[config.mk]
export PLATFORM = ihp-sg13g2
export DESIGN_NAME = pc_go_handshake
export DESIGN_NICKNAME = d
export VERILOG_FILES = /design/src/rtl/pc_go_handshake.sv
export SDC_FILE = /design/constraint.sdc
export NUM_CORES = 1
export LEC_CHECK = 0
export ABC_CLOCK_PERIOD_IN_PS = 800
export BUFFER_PORTS_ARGS = -buffer_cell sg13g2_buf_4
export CORE_AREA = 20 20 83 86
export CTS_CLUSTER_DIAMETER = 200
export DETAILED_ROUTE_END_ITERATION = 8
export DIE_AREA = 0 0 103 106
export SETUP_SLACK_MARGIN = 0.05
export SYNTH_ARGS = -nofsm -noshare
export SYNTH_HDL_FRONTEND = slang
export SYNTH_SLANG_ARGS = --single-unit
[constraint.sdc]
create_clock -name clk -period 0.8 [get_ports clk]
set_input_delay 0.04 -clock clk [delete_from_list [all_inputs] [get_ports clk]]
set_output_delay 0.04 -clock clk [all_outputs]
set_load 0.01 [all_outputs]
[src/rtl/pc_go_handshake.sv]
// Switch conditioner for the picoMIPS PC: sync, debounce, press/release handshake -> one-cycle go pulse.
// Define PC_GO_DEBOUNCE_EN to build the DEB_CYCLES debounce counter; undefined gives a counter-free fast-sim build.
module pc_go_handshake #(
  parameter int DEB_CYCLES = 50000
) (
  input  logic clk,
  input  logic reset,
  input  logic sw_in,
  input  logic wait_req,
  output logic go,
  output logic sw_level,
  output logic armed
);

  localparam logic [1:0] ST_IDLE  = 2'd0;
  localparam logic [1:0] ST_ARMED = 2'd1;
  localparam logic [1:0] ST_FIRE  = 2'd2;
  localparam logic [1:0] ST_HOLD  = 2'd3;

  logic       r_s1;
  logic       r_s2;
  logic       w_level;
  logic [1:0] r_state;
  logic [1:0] w_stateNext;
  logic       r_go;

  always_ff @(posedge clk or negedge reset) begin
    if (!reset) begin
      r_s1 <= 1'b0;
      r_s2 <= 1'b0;
    end else begin
      r_s1 <= sw_in;
      r_s2 <= r_s1;
    end
  end

`ifdef PC_GO_DEBOUNCE_EN
  localparam int CW = $clog2(DEB_CYCLES + 1);
  localparam logic [CW-1:0] CNT_LAST = CW'(DEB_CYCLES - 1);

  logic [CW-1:0] r_cnt;
  logic          r_swLevel;

  // Level flips only after DEB_CYCLES consecutive edges of disagreement with s2.
  always_ff @(posedge clk or negedge reset) begin
    if (!reset) begin
      r_cnt     <= '0;
      r_swLevel <= 1'b0;
    end else if (r_s2 == r_swLevel) begin
      r_cnt <= '0;
    end else if (r_cnt == CNT_LAST) begin
      r_swLevel <= r_s2;
      r_cnt     <= '0;
    end else begin
      r_cnt <= r_cnt + CW'(1);
    end
  end

  assign w_level = r_swLevel;
`else
  // Without debounce the level is the second synchroniser flop itself, giving D = 0 timing.
  assign w_level = r_s2;
`endif

  always_comb begin
    w_stateNext = r_state;
    case (r_state)
      ST_IDLE:  if (wait_req && !w_level) w_stateNext = ST_ARMED;
      ST_ARMED: begin
        if (!wait_req)    w_stateNext = ST_IDLE;
        else if (w_level) w_stateNext = ST_FIRE;
      end
      ST_FIRE:  w_stateNext = ST_HOLD;
      ST_HOLD:  if (!w_level) w_stateNext = ST_IDLE;
      default:  w_stateNext = ST_IDLE;
    endcase
  end

  always_ff @(posedge clk or negedge reset) begin
    if (!reset) begin
      r_state <= ST_IDLE;
      r_go    <= 1'b0;
    end else begin
      r_state <= w_stateNext;
      r_go    <= (w_stateNext == ST_FIRE);
    end
  end

  assign go       = r_go;
  assign sw_level = w_level;
  assign armed    = (r_state == ST_ARMED);

endmodule

[ihp-sg13g2_excerpts/config.mk]
# Excerpt of ihp-sg13g2/config.mk
# A value set with ?= is a default, which the design's own settings replace.
export DONT_USE_CELLS += \
sg13g2_lgcp_1 \
sg13g2_sighold \
sg13g2_slgcp_1 \
sg13g2_dfrbp_2
export IO_PLACER_V ?= Metal2
export IO_PLACER_H ?= Metal3
export MIN_ROUTING_LAYER    ?= Metal2
export MAX_ROUTING_LAYER    ?= Metal5
[ihp-sg13g2_excerpts/tech.lef]
# Excerpt of ihp-sg13g2/lef/sg13g2_tech.lef
LAYER Metal1
  TYPE ROUTING ;
  DIRECTION HORIZONTAL ;
  PITCH 0.42 ;
  WIDTH 0.16 ;
END Metal1
LAYER Metal2
  TYPE ROUTING ;
  DIRECTION VERTICAL ;
  PITCH 0.48 ;
  WIDTH 0.20 ;
END Metal2
LAYER Metal3
  TYPE ROUTING ;
  DIRECTION HORIZONTAL ;
  PITCH 0.42 ;
  WIDTH 0.20 ;
END Metal3
LAYER Metal4
  TYPE ROUTING ;
  DIRECTION VERTICAL ;
  PITCH 0.48 ;
  WIDTH 0.20 ;
END Metal4
LAYER Metal5
  TYPE ROUTING ;
  DIRECTION HORIZONTAL ;
  PITCH 0.42 ;
  WIDTH 0.20 ;
END Metal5
# Excerpt of ihp-sg13g2/lef/sg13g2_stdcell.lef
SITE CoreSite
  CLASS CORE ;
  SIZE 0.48 BY 3.78 ;
END CoreSite
[ihp-sg13g2_excerpts/setRC.tcl]
# Excerpt of ihp-sg13g2/setRC.tcl
# kohm/um and pF/um, for estimates until the routed wires are extracted.
set_layer_rc -layer Metal2 -resistance 2.53519E-03 -capacitance 1.69121E-04
set_layer_rc -layer Metal3 -resistance 1.54329E-03 -capacitance 1.82832E-04
set_layer_rc -layer Metal4 -resistance 6.31424E-04 -capacitance 1.66454E-04
set_layer_rc -layer Metal5 -resistance 6.84051E-04 -capacitance 8.57431E-05
set_wire_rc -signal -resistance 2.07259E-03 -capacitance 1.73072E-04
set_wire_rc -clock -resistance 2.48603E-03 -capacitance 1.44812E-04
[ihp-sg13g2_excerpts/cells.lib]
/* Parts of the Liberty data used for synthesis and timing (excerpt, values as in the source).
   Cells: for some kinds of gate, the type with the most instances after synthesis. It also covers
   part of the worst setup path after layout. Delay tables are given for some arcs of that path.
   Other cells, attributes and tables are omitted. */
/* ihp-sg13g2/lib/sg13g2_stdcell_typ_1p20V_25C.lib */
library (sg13g2_stdcell_typ_1p20V_25C) {
  delay_model : table_lookup;
  capacitive_load_unit (1,pf);
  leakage_power_unit : "1pW";
  time_unit : "1ns";
  voltage_unit : "1V";
  input_threshold_pct_fall : 50;
  input_threshold_pct_rise : 50;
  nom_temperature : 25;
  nom_voltage : 1.2;
  output_threshold_pct_fall : 50;
  output_threshold_pct_rise : 50;
  slew_lower_threshold_pct_fall : 20;
  slew_lower_threshold_pct_rise : 20;
  slew_upper_threshold_pct_fall : 80;
  slew_upper_threshold_pct_rise : 80;
  operating_conditions (sg13g2_stdcell_typ_1p20V_25C) {
    process : 1;
    temperature : 25;
    voltage : 1.2;
  }
  lu_table_template (TIMING_DELAY_7x7ds1) {
    variable_1 : input_net_transition;
    variable_2 : total_output_net_capacitance;
  }
  cell (sg13g2_a21o_1) {
    area : 12.7008;
    cell_leakage_power : 158.296;
    pin (X) {
      direction : "output";
      function : "((A1*A2)+B1)";
      max_capacitance : 0.3;
    }
    pin (A1) {
      direction : "input";
      capacitance : 0.00271758;
      rise_capacitance : 0.00270998;
      fall_capacitance : 0.00272519;
    }
    pin (A2) {
      direction : "input";
      capacitance : 0.00280734;
      rise_capacitance : 0.00285139;
      fall_capacitance : 0.00276328;
    }
    pin (B1) {
      direction : "input";
      capacitance : 0.00263163;
      rise_capacitance : 0.00269596;
      fall_capacitance : 0.00256731;
    }
  }
  cell (sg13g2_and3_1) {
    area : 12.7008;
    cell_leakage_power : 146.662;
    pin (X) {
      direction : "output";
      function : "(A*B*C)";
      max_capacitance : 0.3;
    }
    pin (A) {
      direction : "input";
      capacitance : 0.00253572;
      rise_capacitance : 0.0025286;
      fall_capacitance : 0.00254283;
    }
    pin (B) {
      direction : "input";
      capacitance : 0.00251441;
      rise_capacitance : 0.00255653;
      fall_capacitance : 0.00247229;
    }
    pin (C) {
      direction : "input";
      capacitance : 0.00252248;
      rise_capacitance : 0.00257661;
      fall_capacitance : 0.00246835;
    }
  }
  cell (sg13g2_buf_4) {
    area : 14.5152;
    pin (X) {
      direction : "output";
      function : "A";
      max_capacitance : 1.2;
      timing () {
        related_pin : "A";
        timing_sense : positive_unate;
        timing_type : combinational;
        cell_rise (TIMING_DELAY_7x7ds1) {
          index_1 ("0.0186, 0.0966, 0.174, 0.3294, 0.6408, 1.263, 2.5074");
          index_2 ("0.001, 0.0936, 0.156, 0.2592, 0.432, 0.72, 1.2");
          values ( \
            "0.0708627, 0.146472, 0.190494, 0.262318, 0.382614, 0.582578, 0.915767", \
            "0.112562, 0.189354, 0.233147, 0.305124, 0.425221, 0.625319, 0.958699", \
            "0.142069, 0.221334, 0.264958, 0.336668, 0.456993, 0.657009, 0.989728", \
            "0.186016, 0.270647, 0.313167, 0.384914, 0.504516, 0.704125, 1.03711", \
            "0.250398, 0.343617, 0.387176, 0.458528, 0.576566, 0.774763, 1.10751", \
            "0.343592, 0.452729, 0.497676, 0.567669, 0.685707, 0.882699, 1.21466", \
            "0.476174, 0.609273, 0.659483, 0.731131, 0.84833, 1.04444, 1.3752" \
          );
        }
      }
    }
    pin (A) {
      direction : "input";
      capacitance : 0.00370215;
      rise_capacitance : 0.0038592;
      fall_capacitance : 0.00354511;
    }
  }
  cell (sg13g2_dfrbpq_1) {
    area : 48.9888;
    cell_leakage_power : 510.516;
    pin (Q) {
      direction : "output";
      function : "IQ";
      max_capacitance : 0.3;
      timing () {
        related_pin : "CLK";
        timing_sense : non_unate;
        timing_type : rising_edge;
        cell_rise (TIMING_DELAY_7x7ds1) {
          index_1 ("0.0186, 0.0966, 0.174, 0.3294, 0.6408, 1.263, 2.5074");
          index_2 ("0.001, 0.0234, 0.039, 0.0648, 0.108, 0.18, 0.3");
          values ( \
            "0.156312, 0.221556, 0.264872, 0.336742, 0.456284, 0.655461, 0.98727", \
            "0.193883, 0.259702, 0.303134, 0.374646, 0.494267, 0.693571, 1.02603", \
            "0.219552, 0.28525, 0.328671, 0.400172, 0.519756, 0.718981, 1.05283", \
            "0.258003, 0.323679, 0.367198, 0.438686, 0.558207, 0.75734, 1.0894", \
            "0.313349, 0.378983, 0.422406, 0.494019, 0.613563, 0.812697, 1.14462", \
            "0.389671, 0.455303, 0.498808, 0.570266, 0.689911, 0.889149, 1.22102", \
            "0.492522, 0.55849, 0.601935, 0.673454, 0.793027, 0.992345, 1.32417" \
          );
        }
      }
    }
    pin (CLK) {
      direction : "input";
      capacitance : 0.00276968;
      rise_capacitance : 0.00296935;
      fall_capacitance : 0.00253673;
    }
    pin (D) {
      direction : "input";
      capacitance : 0.00141962;
      rise_capacitance : 0.00140953;
      fall_capacitance : 0.00142972;
    }
    pin (RESET_B) {
      direction : "input";
      capacitance : 0.00508666;
      rise_capacitance : 0.00509659;
      fall_capacitance : 0.00507838;
    }
    ff (IQ,IQN) {
      clear : "RESET_B'";
      clocked_on : "CLK";
      next_state : "D";
    }
  }
  cell (sg13g2_mux2_1) {
    area : 18.144;
    cell_leakage_power : 246.339;
    pin (X) {
      direction : "output";
      function : "(!S*A0)+(S*A1)";
      max_capacitance : 0.3;
    }
    pin (A0) {
      direction : "input";
      capacitance : 0.00278055;
      rise_capacitance : 0.00282301;
      fall_capacitance : 0.00273808;
    }
    pin (A1) {
      direction : "input";
      capacitance : 0.00288461;
      rise_capacitance : 0.0029269;
      fall_capacitance : 0.00284232;
    }
    pin (S) {
      direction : "input";
      capacitance : 0.00505031;
      rise_capacitance : 0.00509659;
      fall_capacitance : 0.00500403;
    }
  }
  cell (sg13g2_nor2b_2) {
    area : 12.7008;
    cell_leakage_power : 219.031;
    pin (Y) {
      direction : "output";
      function : "!(A+!B_N)";
      max_capacitance : 0.6;
      timing () {
        related_pin : "B_N";
        timing_sense : positive_unate;
        timing_type : combinational;
        cell_rise (TIMING_DELAY_7x7ds1) {
          index_1 ("0.0186, 0.0966, 0.174, 0.3294, 0.6408, 1.263, 2.5074");
          index_2 ("0.001, 0.0468, 0.078, 0.1296, 0.216, 0.36, 0.6");
          values ( \
            "0.0785573, 0.213982, 0.30378, 0.452294, 0.700361, 1.11411, 1.80351", \
            "0.116584, 0.252127, 0.34221, 0.490906, 0.739416, 1.15316, 1.84362", \
            "0.14183, 0.278166, 0.368214, 0.51686, 0.765546, 1.17908, 1.86885", \
            "0.178896, 0.316831, 0.406917, 0.555457, 0.803968, 1.21797, 1.90772", \
            "0.230183, 0.372619, 0.462722, 0.611102, 0.859727, 1.27363, 1.96328", \
            "0.299348, 0.451771, 0.541562, 0.690273, 0.938432, 1.35275, 2.04218", \
            "0.39223, 0.563752, 0.653312, 0.801278, 1.05065, 1.46385, 2.15312" \
          );
        }
      }
    }
    pin (A) {
      direction : "input";
      capacitance : 0.00567165;
      rise_capacitance : 0.00582798;
      fall_capacitance : 0.00551533;
    }
    pin (B_N) {
      direction : "input";
      capacitance : 0.00268047;
      rise_capacitance : 0.00272502;
      fall_capacitance : 0.00263592;
    }
  }
}
* Use of the excerpt's cells after synthesis
** Instances and area
- dfrbpq_1 :: number 5, total area 244.9 um^2
- mux2_1 :: number 1, total area 18.1 um^2
- a21o_1 :: number 1, total area 12.7 um^2
- and3_1 :: number 1, total area 12.7 um^2
- nor2b_2 :: number 1, total area 12.7 um^2
- types not in the excerpt (3) :: number 3, total area 27.2 um^2
- total :: number 12, total area 328.4 um^2

* Worst setup path after layout, arc by arc
Extracted parasitics: loads include the wires, and delays are computed at the effective capacitance, not at the whole load.
** Start of the path
- Path type :: register to output
- Clock arrival at the launching flip-flop :: 0.1441 ns
** Arc by arc
- dfrbpq_1 :: pins CLK -> Q, edge in and out rise -> rise, input wire delay 0.0000 ns, input transition 0.0351 ns, load capacitance 0.0132 pF, cell delay 0.1996 ns, output arrival 0.3437 ns
- nor2b_2 :: pins B_N -> Y, edge in and out rise -> rise, input wire delay 0.0001 ns, input transition 0.0621 ns, load capacitance 0.0090 pF, cell delay 0.1235 ns, output arrival 0.4674 ns
- buf_4 :: pins A -> X, edge in and out rise -> rise, input wire delay 0.0001 ns, input transition 0.0597 ns, load capacitance 0.0136 pF, cell delay 0.1031 ns, output arrival 0.5706 ns
** At the end point
- Arrival :: 0.5708 ns
- Data required time :: 0.7600 ns
- Path slack :: 0.1892 ns

==> flow_summary.toml <==
[run_status]
status = "completed"

[clock_network]
postCtsSetupRepairBufs = 0
clkLatencyLatePin_ns = 0.15
cts_resized = 0
path_clk_slew_ns = 0.04
hold_buffers = 1
cts_buffer_depth = 2
cts_root_buf = "buf_2"
cts_buffers = 3
clock-sinks = 5
htreeDepth = 1
cts_tree = "built"

[layout]
n_antenna_cell = 0
syn2layout_area_growth_pct = 41.4
fin_area_um2 = 464
final_cell_mix = "buf_4, dfrbpq_1, buf_2"
final_nets = 28
drive_gt1_frac = 0.435
final_common_cell = "buf_4"

[worst_hold_path]
min_path_type = "input pin to flop"

[drt]
via_per_inst = 5.00
wl_um = 613
drc_errors = 0
wl_per_cell_um = 26.7
antenna_left = 0
firstDrtPassIters = 1
via_count = 115
drt_iter0_drc = 0

[logic_synthesis]
yosys_warnings = 1
avgSynthCellArea_um2 = 27.4
ys_seq_elements = 5
syn_inst = 12
syn_nets = 16
ys_seq_area_frac = 0.746
ys_types = 8
synth_area_um2 = 328

[timing]
period_share = 0.763
layout_setup_ws_ns = 0.189
max_freq_mhz = 1640
rsz0062_at_grt = "false"
setup_viol = 0
tns_ns = 0
tightest_slew_ns = 0.0771
drv_slew = 0
whs_ns = 0.0548
drv_fanout = 0
hold_violations = 0
fin_crit_ns = 0.611
relSlewSlack = 0.969
skew_ns = 0.00281

[floorplan]
start_util = 0.0870
die_h_um = 106
fp-row-count = 16
boundaryPins = 7
core_area_um2 = 3770
nWellTaps = 0
dieArea_um2 = 10900
dieWidth_um = 103

[place]
portBuffers = 6
dp_slack_ns = 0.254
gp_congestion = 0.491
place_area_um2 = 415

[grt]
grt_pass1_vias = 141
track_usage = 0.0110
grt_max_degree = 6
grt_pass1_wl_um = 928
antenna_found_initial = 0
overflow = 0

[setup_path]
cp-start-kind = "flop"
arrival_ns = 0.57
worstPathMaxFanout = 3
setup.worst_path.class = "flop to primary output"
required_ns = 0.76
critPathCaptureType = "primary output"

[run]
maxCapViolations = 0

[pwr]
peakVddDrop_v = 0.00209
power_leakage_nw = 209
power_density_nw_per_um2 = 1550
[stage by stage]
stage	std cells	total power [mW]	utilization
2_1_floorplan	12	0.514	-
3_3_place_gp	18	0.575	0.110
3_5_place_dp	18	0.579	0.110
4_1_cts	23	0.727	0.123
5_1_grt	23	0.754	0.123
6_report	23	0.721	0.123
[path summary, 6_finish.rpt]
| path | slack (ns) | cells after the start | start | to |
|---|---|---|---|---|
| min | 0.05 | 2 | wait_req | go |
| max in group asynchronous | 0.69 | 1 | reset | go |
| max reg2reg | 0.24 | 2 | r_state[0] | go |
| min in group asynchronous | 0.09 | 1 | reset | r_s1 |
| min reg2reg | 0.19 | 0 | r_s1 | sw_level |
| max | 0.19 | 2 | r_state[0] | armed |
[kinds of logic after synthesis]
logic type / Yosys count / share of synthesized area
simple gates: 5 / 0.160
mux: 1 / 0.0552
compound gates: 1 / 0.0387
flops: 5 / 0.746
[critical path, cell delays in order, from the launching register on]
cell and delay, ns:
dfrbpq_1 0.20, nor2b_2 0.12, buf_4 0.10
[synth_stat cells]
| library cell | instances | area (um^2) |
|---|---|---|
| a21o_1 | 1 | 12.7 |
| and2_1 | 1 | 9.07 |
| mux2_1 | 1 | 18.1 |
| nand2b_1 | 1 | 9.07 |
| dfrbpq_1 | 5 | 245 |
| nor2b_2 | 1 | 12.7 |
| and3_1 | 1 | 12.7 |
| nor2b_1 | 1 | 9.07 |
[state kept, by name, summed over array words and instances (netlist names)]
| name | cells |
|---|---|
| r_state | 2 |
| r_s1 | 1 |
| sw_level | 1 |
| go | 1 |
[layout make-up]
cell class	instances	area [um^2]
Clock buffer	3	27.2
Clock inverter	1	5.44
Fill cell	284	3310
Multi-Input combinational cell	7	83.5
Sequential cell	5	245
Timing Repair Buffer	7	103
[routing by layer]
layer	GRT usage	vias to the layer above	routed length (um)
Metal1	-	65	-
Metal2	0.0202	50	237
Metal3	0.0230	0	376
Metal4	0	0	0
Metal5	0	-	0
[power by group]
| part | internal, mW | switching (mW) |
|---|---|---|
| Sequential | 0.412 | 0.0283 |
| Combinational | 0.0955 | 0.0402 |
| Clock | 0.0773 | 0.0667 |
| Total | 0.585 | 0.135 |
Note: power is estimated with default switching activity, not from simulation.
